$ cat src/rtl/bp_pkg.sv
// Branch-prediction types and widths shared by the fetch PC generator and the
// branch target buffer.
package bp_pkg;

  // Word-address width of a PC, and width of the 8-byte fetch-block address.
  localparam int PC_W  = 30;
  localparam int FPC_W = 29;

  // Branch type stored with each BTB entry.
  typedef enum logic [1:0] {
    BT_JUMP   = 2'd0,
    BT_BRANCH = 2'd1,
    BT_CALL   = 2'd2,
    BT_RET    = 2'd3
  } bt_e;

  // Word address of the first word of the next sequential fetch block.
  // The block-address increment wraps silently at the top of the space.
  function automatic logic [PC_W-1:0] seq_pc(input logic [FPC_W-1:0] fpc);
    return {fpc + FPC_W'(1), 1'b0};
  endfunction

endpackage

$ cat src/rtl/return_addr_stack.sv
// Speculative circular return-address stack. A push onto a full stack
// overwrites the oldest entry; a pop on an empty stack is ignored.
// Push and pop are never requested together.
module return_addr_stack
  import bp_pkg::*;
#(
  parameter int DEPTH = 8
) (
  input  logic            clk,
  input  logic            rst,
  input  logic            push,
  input  logic            pop,
  input  logic [PC_W-1:0] push_data,
  output logic [PC_W-1:0] top,
  output logic            empty
);

  localparam int PTR_W = $clog2(DEPTH);
  localparam int CNT_W = $clog2(DEPTH + 1);

  // ptr names the next slot to write; the top of stack sits just below it.
  logic [PTR_W-1:0] ptr;
  logic [CNT_W-1:0] cnt;
  logic [PC_W-1:0]  mem [DEPTH];
  logic [PTR_W-1:0] ptr_prev;
  logic             full;

  assign ptr_prev = ptr - PTR_W'(1);
  assign full     = (cnt == CNT_W'(DEPTH));
  assign empty    = (cnt == '0);
  assign top      = mem[ptr_prev];

  // Stack pointer and occupancy; the pointer wraps because DEPTH is a power of two.
  always_ff @(posedge clk or negedge rst) begin
    if (!rst) begin
      ptr <= '0;
      cnt <= '0;
    end else if (push) begin
      ptr <= ptr + PTR_W'(1);
      if (!full) cnt <= cnt + CNT_W'(1);
    end else if (pop && !empty) begin
      ptr <= ptr_prev;
      cnt <= cnt - CNT_W'(1);
    end
  end

  // Entry storage; contents are only meaningful below the occupancy count.
  always_ff @(posedge clk) begin
    if (push) mem[ptr] <= push_data;
  end

endmodule

$ cat src/rtl/fetch_pc_gen.sv
// Next-fetch-PC stage: holds the fetch PC, presents it to the BTB and I-fetch,
// and picks the following PC from the same-cycle BTB result, the return-address
// stack, or an execute redirect.
module fetch_pc_gen
  import bp_pkg::*;
#(
  parameter int              RAS_DEPTH = 8,
  parameter logic [PC_W-1:0] RESET_PC  = 30'h0
) (
  input  logic             clk,
  input  logic             rst,
  output logic [FPC_W-1:0] fetch_PC,
  input  logic             hit,
  input  bt_e              btype,
  input  logic [PC_W-1:0]  target,
  output logic             fetch_valid,
  input  logic             fetch_ready,
  output logic             pred_taken,
  output logic [PC_W-1:0]  pred_target,
  input  logic             redirect_valid,
  input  logic [PC_W-1:0]  redirect_pc
);

  logic [PC_W-1:0] pc_q;
  logic [PC_W-1:0] next_pc;
  logic [PC_W-1:0] seq_next;
  logic [PC_W-1:0] ras_top;
  logic            ras_empty;
  logic            ras_push_req;
  logic            ras_pop_req;
  logic            ras_push;
  logic            ras_pop;
  logic            fire;
  logic            pc_lsb_unused;

  // The word-within-block bit only travels with the PC; fetch works on blocks.
  assign fetch_PC      = pc_q[PC_W-1:1];
  assign pc_lsb_unused = pc_q[0];
  assign seq_next      = seq_pc(fetch_PC);
  assign fire          = fetch_valid & fetch_ready;

  // Next-PC selection from the BTB result for the current block.
  always_comb begin
    next_pc      = seq_next;
    ras_push_req = 1'b0;
    ras_pop_req  = 1'b0;
    if (hit) begin
      case (btype)
        BT_JUMP, BT_BRANCH: next_pc = target;
        BT_CALL: begin
          next_pc      = target;
          ras_push_req = 1'b1;
        end
        BT_RET: begin
          next_pc     = ras_empty ? target : ras_top;
          ras_pop_req = 1'b1;
        end
        default: next_pc = target;
      endcase
    end
  end

  // Stack updates follow accepted blocks only; a redirect discards this block's
  // update, and the stack is left as is (no repair of wrong-path pushes/pops).
  assign ras_push = fire & ~redirect_valid & ras_push_req;
  assign ras_pop  = fire & ~redirect_valid & ras_pop_req;

  assign pred_taken  = fetch_valid & hit;
  assign pred_target = next_pc;

  return_addr_stack #(
    .DEPTH(RAS_DEPTH)
  ) u_ras (
    .clk      (clk),
    .rst      (rst),
    .push     (ras_push),
    .pop      (ras_pop),
    .push_data(seq_next),
    .top      (ras_top),
    .empty    (ras_empty)
  );

  // Fetch PC register: redirect beats an accepted request; otherwise hold.
  always_ff @(posedge clk or negedge rst) begin
    if (!rst) begin
      pc_q <= RESET_PC;
    end else if (redirect_valid) begin
      pc_q <= redirect_pc;
    end else if (fire) begin
      pc_q <= next_pc;
    end
  end

  // Request valid: low for the first cycle after reset, then held high.
  always_ff @(posedge clk or negedge rst) begin
    if (!rst) fetch_valid <= 1'b0;
    else      fetch_valid <= 1'b1;
  end

endmodule
$ cat config.mk
export PLATFORM = ihp-sg13g2
export DESIGN_NAME = fetch_pc_gen
export DESIGN_NICKNAME = d
export VERILOG_FILES = /design/src/rtl/bp_pkg.sv /design/src/rtl/return_addr_stack.sv /design/src/rtl/fetch_pc_gen.sv
export SDC_FILE = /design/constraint.sdc
export NUM_CORES = 1
export LEC_CHECK = 0
export ABC_AREA = 1
export BUFFER_PORTS_ARGS = -buffer_cell sg13g2_buf_2
export CORE_UTILIZATION = 54
export DETAILED_ROUTE_END_ITERATION = 10
export PLACE_DENSITY = 0.85
export REMOVE_ABC_BUFFERS = 1
export SKIP_LAST_GASP = 1
export SLEW_MARGIN = 30
export SYNTH_ARGS = -nofsm -noshare
export SYNTH_HDL_FRONTEND = slang
export SYNTH_HIERARCHICAL = 1
export SYNTH_SLANG_ARGS = --single-unit
$ cat constraint.sdc
create_clock -name clk -period 2.55 [get_ports clk]
set_input_delay 0.1275 -clock clk [delete_from_list [all_inputs] [get_ports clk]]
set_output_delay 0.1275 -clock clk [all_outputs]
set_load 0.02 [all_outputs]
==> results.cfg, run 1 <==
[synth]
yosysSeqAreaShare = 0.519
avgSynthCellArea_um2 = 15.8
synth-seq-cells = 277
synth_cell_types = 33
ys.flop_type = dfrbpq_1
ys_warn_count = 4
syn_inst = 1654
syn_area_mm2 = 0.0261

[final_layout]
drive_gt1_frac = 0.139
n_antenna_cell = 0
nets = 2264
fin_util = 0.668
areaGrowthSynthToFinish_pct = 20.8

[clocking]
cts_buffer_depth = 3
clock_latency_ps = 310
cts_tree = done
root_buffer = buf_8
cts_hold_buf = 0
htree_levels = 3
cts.clk_slew.worst_paths_ps = 30
numCtsBuffers = 44
cts_sinks = 277

[placed_design]
dp_hpwl_um = 46500
post-place-ws_ps = -18.1
gp_congestion = 0.524
portBuffers = 126

[timing]
fin_crit_sh = 1.06
setup_violations = 6
tightest_slew_ps = 548
rsz0062_at_grt = true
worst_clock_skew_ps = 6.98
fmax_mhz = 371
worst_slack_ps = -149
hold_viol = 0
period_needed_ps = 2700
max_slew_margin = 0.781
slew_viol_final = 0
fanout_violations = 0

[grt]
track_usage = 0.123
antenna_found_initial = 0
grt_pass1_wl_um = 93400
grt_max_degree = 9
first_global_vias = 13000
grt_overflow = 0

[floorplanning]
ios = 128
die_area_mm2 = 0.0650
die_h_um = 255
fp.dieW_um = 255
start_util = 0.553
taps = 0
coreArea_mm2 = 0.0473
rows = 57

[min_path]
worstHoldPathType = input port to flip-flop

[route]
via_count = 13500
ant_nets = 0
dr.pass1.iters = 5
vias_per_cell = 6.14
route.detailed.drc = 0
wire_per_inst_um = 28.1
routed_wl_um = 61800
drt_iter0_markers = 1127

[worst_setup_path]
cp_slowest_stage_delay_ps = 200
r2r_start = pc_q[4]
worstReg2RegEnd = u_ras/mem[6][28]
crit_fanout = 5
crit_top_cell = nor3_2
slowest_stage = dfrbpq_2
crit_path_cell_trace = inv_2 -> nor3_2 -> nand4_1 -> nor3_2 -> nand4_1 -> buf_2 -> nor3_2 -> nand4_1 -> nor3_2 -> nand4_1 -> nor3_2 -> buf_8 -> buf_8 -> nand3_1 -> buf_2 -> nand3_1 -> nand2_2 -> buf_8
worstPathArrival_ps = 2570
endpoint = pred_target[27]
crit_start = pc_q[4]
r2r_setup_slack_ps = 60
critical_path_class = flip-flop to output port
crit_required_ps = 2420
r2r_cells = 19
startpoint_type = flip-flop
critPathCaptureType = output port

[pwr]
peakVddDrop_mv = 9.85
p_per_area_mw_per_mm2 = 438
p_leak_nw = 1190

[run_status]
violations = negative setup slack
status = finished, violations left

[job]
max_cap_viol_count = 0
==> kinds of logic (layout without fill, tap and decap cells) <==
logic type      count (synthesis)  after routing  synth area share
buf+inv                       268            574            0.0948
other cells                     3            244          0.000833
flops                         277            277             0.519
xor+xnor                       24             24            0.0133
compound gates                521            521             0.194
simple gates                  561            561             0.178
==> sequential cells by signal, summed over array words and instances (netlist names) <==
register / cells
fetch_valid: 1
u_ras/ptr: 3
pc_q: 29
u_ras/mem: 240
u_ras/cnt: 4
==> placed cells by master, fill, tap and decap left out, types with 26 or more instances in the layout <==
cell        n
a21oi_1    30
nand3_1    26
a22oi_1    89
nor2_1     48
nor2b_1    39
inv_1     133
nand2_1   335
tiehi     241
buf_2     133
buf_16     40
o21ai_1   360
buf_1     229
dfrbpq_1  274
nor3_2     26
a21oi_2    28
nand2b_1   30
==> how the worst min path moves through the flow <==
| stage | slack, ps | endpoint | depth (start not counted) | startpoint |
|---|---|---|---|---|
| global placement | 270 | u_ras/mem[6][26] | 2 | u_ras/mem[6][26] |
| detailed placement | 280 | u_ras/mem[6][22] | 2 | u_ras/mem[6][22] |
| CTS | 5 | pc_q[27] | 3 | redirect_pc[27] |
| global route | 7 | pc_q[12] | 3 | redirect_pc[12] |
| finish | 40 | pc_q[14] | 3 | redirect_pc[14] |
| floorplan | 220 | fetch_valid | 0 | rst |
==> Yosys cell counts (all sizes together) (7+ instances only) <==
library cell / n / area [um2]
a22oi: 89 / 966
buf: 119 / 1610
xnor2: 14 / 203
inv: 149 / 869
xor2: 10 / 145
nand3: 26 / 236
nor3: 35 / 506
nor2: 66 / 537
a21oi: 58 / 657
dfrbpq: 277 / 13600
nor2b: 41 / 372
nand2b: 30 / 272
a21o: 14 / 178
o21ai: 360 / 3270
nand4: 7 / 76.2
nand2: 348 / 2560
==> area by class of cell <==
class / instances / area [um2]
fill: 2222 / 15700
sequential: 277 / 13600
multi-input combinational: 1106 / 10100
timing repair buffer: 375 / 3160
clock buffer: 50 / 2050
tie: 244 / 1770
inverter: 149 / 896
==> through the flow <==
stage	TNS, ps	total power [mW]	hold slack, ps	std cells	instance area, um2
4_1_cts	-390	13.7	4.57	2190	31300
5_1_grt	-5120	14.3	7.17	2201	31600
3_5_place_dp	-85.2	9.81	280	2094	28800
2_1_floorplan	-21440	8.67	225	1776	26300
3_3_place_gp	0	9.70	275	2094	28800
6_report	-467	13.8	36.0	2201	31600
==> per-layer routing <==
metal,vias up,wire [um],global-route usage
Metal5,-,94,0
Metal4,14,5970,0.0158
Metal3,754,25100,0.179
Metal2,6190,30600,0.313
Metal1,6558,-,-
==> critical path: cells and delay by family (launching register included) <==
kind	cells	cell delay [ps]
and+or+nand+nor	12	1480
DFF	1	200
buffers and inverters	6	580
==> where the power goes <==
group / total [mW] / switching [mW] / internal (mW)
sequential: 6.78 / 0.220 / 6.56
combinational: 3.17 / 2.09 / 1.08
clock: 3.86 / 1.31 / 2.56
==> what timing repair did <==
action	4_1_cts	5_1_grt
setup buffers	50	27
gates resized for setup	15	29
setup endpoints to repair	19	75
pin swaps	10	12
Note: power is estimated with default switching activity, not from simulation.
==> run 2, diff against run 1 <==
- SETUP_SLACK_MARGIN: default -> 0.1
==> run 2 against run 1 <==
The flow still finishes with violations (negative setup slack). Worst hold slack got worse by 3.2 ps. Clock skew grew 1.3 ps. Wire length increased by 4.1%. Power up 0.81%. Critical path depth up 1. First-iteration DRC count up 7.9%. Critical path type unchanged.
==> results.cfg, run 2 (synthesis results as in run 1) <==
[floorplanning]
start_util = 0.553
die_h_um = 255
coreArea_mm2 = 0.0473
rows = 57
taps = 0
die_area_mm2 = 0.0650
fp.dieW_um = 255
ios = 128

[clocking]
cts.clk_slew.worst_paths_ps = 30
root_buffer = buf_8
clock_latency_ps = 310
cts_buffer_depth = 3
numCtsBuffers = 44
cts_sinks = 277
cts_tree = done
htree_levels = 3

[final_layout]
final_cell_mix = 360 x o21ai_1, 329 x nand2_1, 274 x dfrbpq_1
largest_register_ffs = 240
areaGrowthSynthToFinish_pct = 22.6
final_area_mm2 = 0.0321
stdcell_count = 2231
fin_util = 0.678
drive_gt1_frac = 0.158
layout_commonest_cell = o21ai_1
reg_top3 = u_ras/mem x240, pc_q x29, u_ras/cnt x4
n_antenna_cell = 0
top_register = u_ras/mem
nets = 2294

[pwr]
p_leak_nw = 1180
total_power_mw = 13.9
peakVddDrop_mv = 10.5
p_per_area_mw_per_mm2 = 434

[route]
via_count = 13900
wl_metal3_um = 25800
route.detailed.drc = 0
drt_iter0_markers = 1216
ant_nets = 0
wirelength_metal2_um = 31200
wire_per_inst_um = 28.8
dr.pass1.iters = 5
vias_per_cell = 6.22
routed_wl_um = 64300
wl_metal4_um = 7250

[worst_setup_path]
r2r_start = pc_q[2]
crit_top_cell = nor3_2
cp_slowest_stage_delay_ps = 200
crit_path_cell_trace = nand2_2 -> nor3_2 -> nand4_1 -> nor3_2 -> nand4_1 -> buf_2 -> nor3_2 -> nand4_1 -> nor3_2 -> nand4_1 -> buf_2 -> nor3_2 -> buf_8 -> buf_2 -> nand3_1 -> buf_2 -> nand3_1 -> nand2_2 -> buf_8
crit_fanout = 5
critical_path_class = flip-flop to output port
crit_required_ps = 2420
critPathCaptureType = output port
crit_start = pc_q[2]
slowest_stage = dfrbpq_2
worstPathArrival_ps = 2630
startpoint_type = flip-flop

[timing]
worst_clock_skew_ps = 8.29
fanout_violations = 0
hold_viol = 0
fin_tns_setup_ps = -2260
max_slew_margin = 0.770
tightest_slew_ps = 576
slew_viol_final = 0
timing.hold.ws_ps = 32.8
period_needed_ps = 2760
worst_slack_ps = -209
fmax_mhz = 362
rsz0062_at_grt = true
fin_crit_sh = 1.08
setup_violations = 15

[grt]
grt_overflow = 0
first_global_vias = 13000
grt_max_degree = 9
antenna_found_initial = 0
grt_pass1_wl_um = 93900
track_usage = 0.124

[placed_design]
placedCellCount = 2094
post-place-ws_ps = -18.1
dp_hpwl_um = 46500
place_area_mm2 = 0.0288
gp_congestion = 0.524
portBuffers = 126

[run_status]
status = finished, violations left
violations = negative setup slack

[job]
max_cap_viol_count = 0

[min_path]
hp-start = redirect_pc[27]
worstHoldPathType = input port to flip-flop
[run 2: final cells by class]
type                    instances  area, um2
clock buffers                  50       2050
fillers                      2140      15200
inverters                     149        938
multi-input cells            1106      10100
flip-flops and latches        277      13600
tie cells                     244       1770
repair buffers                405       3570
[run 2: worst max-delay path: cells and delay by family, from the launching register on]
family | cells | cell delay (ps)
and+or+nand+nor | 13 | 1480
buffers and inverters | 6 | 650
DFF | 1 | 200
[run 2: path summary, 6_finish.rpt]
path | to | slack (ps) | depth (start not counted)
min in group asynchronous | pc_q[8] | 80 | 1
max in group asynchronous | pc_q[2] | 1750 | 3
worst min register to register | u_ras/mem[6][26] | 290 | 2
worst max-delay path | pred_target[27] | -210 | 19
worst min-delay path | pc_q[27] | 30 | 3
worst max register to register | pc_q[23] | -180 | 23
[run 2: report_power, final]
group	internal, mW	total [mW]	switching, mW
combinational	1.14	3.27	2.13
clock	2.56	3.87	1.31
sequential	6.56	6.78	0.225
total	10.3	13.9	3.67
[run 2: per-layer routing]
layer	vias to the layer above	share of wire	track usage
Metal1	6623	-	-
Metal2	6336	0.48	0.317
Metal3	904	0.40	0.180
Metal4	17	0.11	0.0132
Metal5	-	0.0017	0
[run 2: what timing repair did]
action,in CTS,in global routing
pin swaps,11,39
resized for setup,21,87
setup buffers,55,32
hold buffers,0,0
setup endpoints to repair,45,130
==> run 3, diff against run 2 <==
- HOLD_SLACK_MARGIN: default -> 0.06
==> run 3 against run 2 <==
The flow still finishes with violations (negative setup slack). Final cell count is 1.0% higher. Global-route usage is 0.27 points higher. Wire length is 6.0% higher. Fmax is 4.1% lower. Critical path depth is 1 lower. Clock skew is 0.80 ps higher. Setup slack worse by 120 ps. Count of clock-buffer cells in the layout stayed put. Critical path type unchanged. Critical endpoint is now pred_target[23].
==> results.cfg, run 3 (synthesis results as in run 1) <==
[floorplanning]
taps = 0
rows = 57
fp.dieW_um = 255
start_util = 0.553
ios = 128
die_area_mm2 = 0.0650
coreArea_mm2 = 0.0473
die_h_um = 255

[worst_setup_path]
crit_family = simple AND/OR/NAND/NOR gates
cp.depth = 18
r2r_cells = 24
cp_slowest_stage_delay_ps = 210
crit_required_ps = 2420
crit_fanout = 2
worstPathArrival_ps = 2750
crit_path_cell_trace = nand2_2 -> nor3_2 -> nand4_1 -> nor3_2 -> nand4_1 -> buf_2 -> nor3_2 -> nand4_1 -> nor3_2 -> nand4_1 -> buf_1 -> buf_1 -> buf_2 -> buf_8 -> buf_1 -> xnor2_1 -> a21o_1 -> buf_8
startpoint_type = flip-flop
critPathCaptureType = output port
slowest_stage = a21o_1
critPathBufInv = 7
critical_path_class = flip-flop to output port

[grt]
grt_util_metal4 = 0.0152
antenna_found_initial = 0
grt_max_degree = 9
grt_pass1_wl_um = 95700
first_global_vias = 13200
grt_overflow = 0
track_usage = 0.126
use_metal3 = 0.182
gr-usage-metal2 = 0.325
grt-busiest-layer = Metal2

[pwr]
power.internal_mw = 10.3
total_power_mw = 14.0
p_leak_nw = 1170
pwr-share-seq = 0.483
p_sw_frac = 0.269
p_per_area_mw_per_mm2 = 433
clock_power_share = 0.277
peakVddDrop_mv = 8.49
p_comb_frac = 0.239
p_switching_mw = 3.77

[final_layout]
final_area_mm2 = 0.0324
largest_register_ffs = 240
reg_top3 = u_ras/mem x240, pc_q x29, u_ras/cnt x4
nets = 2317
fin_util = 0.686
layout_commonest_cell = o21ai_1
n_antenna_cell = 0
areaGrowthSynthToFinish_pct = 24.1
drive_gt1_frac = 0.154
final_cell_mix = 360 x o21ai_1, 335 x nand2_1, 274 x dfrbpq_1
top_register = u_ras/mem

[route]
route.detailed.drc = 0
wire_per_inst_um = 30.3
wl_metal4_um = 9890
via_count = 14400
routed_wl_um = 68200
drt_iter0_markers = 1465
wl_metal3_um = 26300
wirelength_metal2_um = 31800
dr.pass1.iters = 5
vias_per_cell = 6.38
ant_nets = 0

[timing]
max_slew_margin = 0.780
worst_slack_ps = -327
fmax_mhz = 348
hold_viol = 0
setup_violations = 40
tightest_slew_ps = 550
period_needed_ps = 2880
rsz0062_at_grt = true
fin_crit_sh = 1.13
fanout_violations = 0
worst_clock_skew_ps = 9.09
slew_viol_final = 0
timing.hold.ws_ps = 79.8

[clocking]
root_buffer = buf_8
clock_latency_ps = 310
cts_buffer_depth = 3
cts_sinks = 277
numCtsBuffers = 44
cts.clk_slew.worst_paths_ps = 30
cts_tree = done
htree_levels = 3

[placed_design]
gp_congestion = 0.524
dp_hpwl_um = 46500
place_area_mm2 = 0.0288
portBuffers = 126

[min_path]
hold_depth = 3
worstHoldPathType = input port to flip-flop

[run_status]
status = finished, violations left
violations = negative setup slack

[job]
max_cap_viol_count = 0
-- run 3: cell types whose count changed in the layout (fill, tap and decap cells not counted), sizes merged --
cell and change:
dlygate4sd3 +23
-- run 3: cell type report --
cell class | count | area (um2)
tie | 244 | 1770
clock buffer | 50 | 2050
sequential | 277 | 13600
multi-input combinational | 1106 | 10100
inverter | 149 | 951
fill | 2102 | 14800
timing repair buffer | 428 | 3950
-- run 3: worst min-delay path, delay by kind of cell --
family	cells	cell delay, ps
buf+inv	1	70
compound gates	2	120
-- run 3: layer usage --
metal	up-vias	part of all wire
Metal5	-	0.0029
Metal3	1172	0.39
Metal1	6657	-
Metal2	6535	0.47
Metal4	27	0.15
-- run 3: metrics by stage --
step | worst slack (ps) | instances | TNS (ps)
3_5_place_dp | -18.1 | 2094 | -85.2
5_1_grt | -505 | 2254 | -15880
6_report | -327 | 2254 | -3970
3_3_place_gp | 128 | 2094 | 0
4_1_cts | -62.7 | 2222 | -412
2_1_floorplan | -589 | 1776 | -21440
-- run 3: final timing paths --
check / from / to / slack, ps
max in group asynchronous: rst / pc_q[26] / 1380
min in group asynchronous: rst / pc_q[7] / 440
worst max register to register: pc_q[2] / pc_q[29] / -300
worst min register to register: u_ras/mem[6][26] / u_ras/mem[6][26] / 290
worst max-delay path: pc_q[2] / pred_target[23] / -330
worst min-delay path: redirect_pc[4] / pc_q[4] / 80
-- run 3: repair_timing --
action                                  CTS  global route
endpoints found under the setup margin   45           133
gates resized for setup                  21            87
pin swaps                                11            28
hold endpoints to repair                 26             0
hold buffers                             23             0
setup buffers                            55            32
-- run 3: power by group through the flow --
| stage | combinational (mW) | sequential (mW) | clock (mW) |
|---|---|---|---|
| 6_report | 3.36 | 6.79 | 3.90 |
| 5_1_grt | 3.62 | 6.82 | 4.03 |
| 4_1_cts | 3.11 | 6.77 | 3.86 |
| 3_5_place_dp | 3.00 | 6.81 | 0 |
| 3_3_place_gp | 2.90 | 6.79 | 0 |
| 2_1_floorplan | 1.88 | 6.79 | 0 |
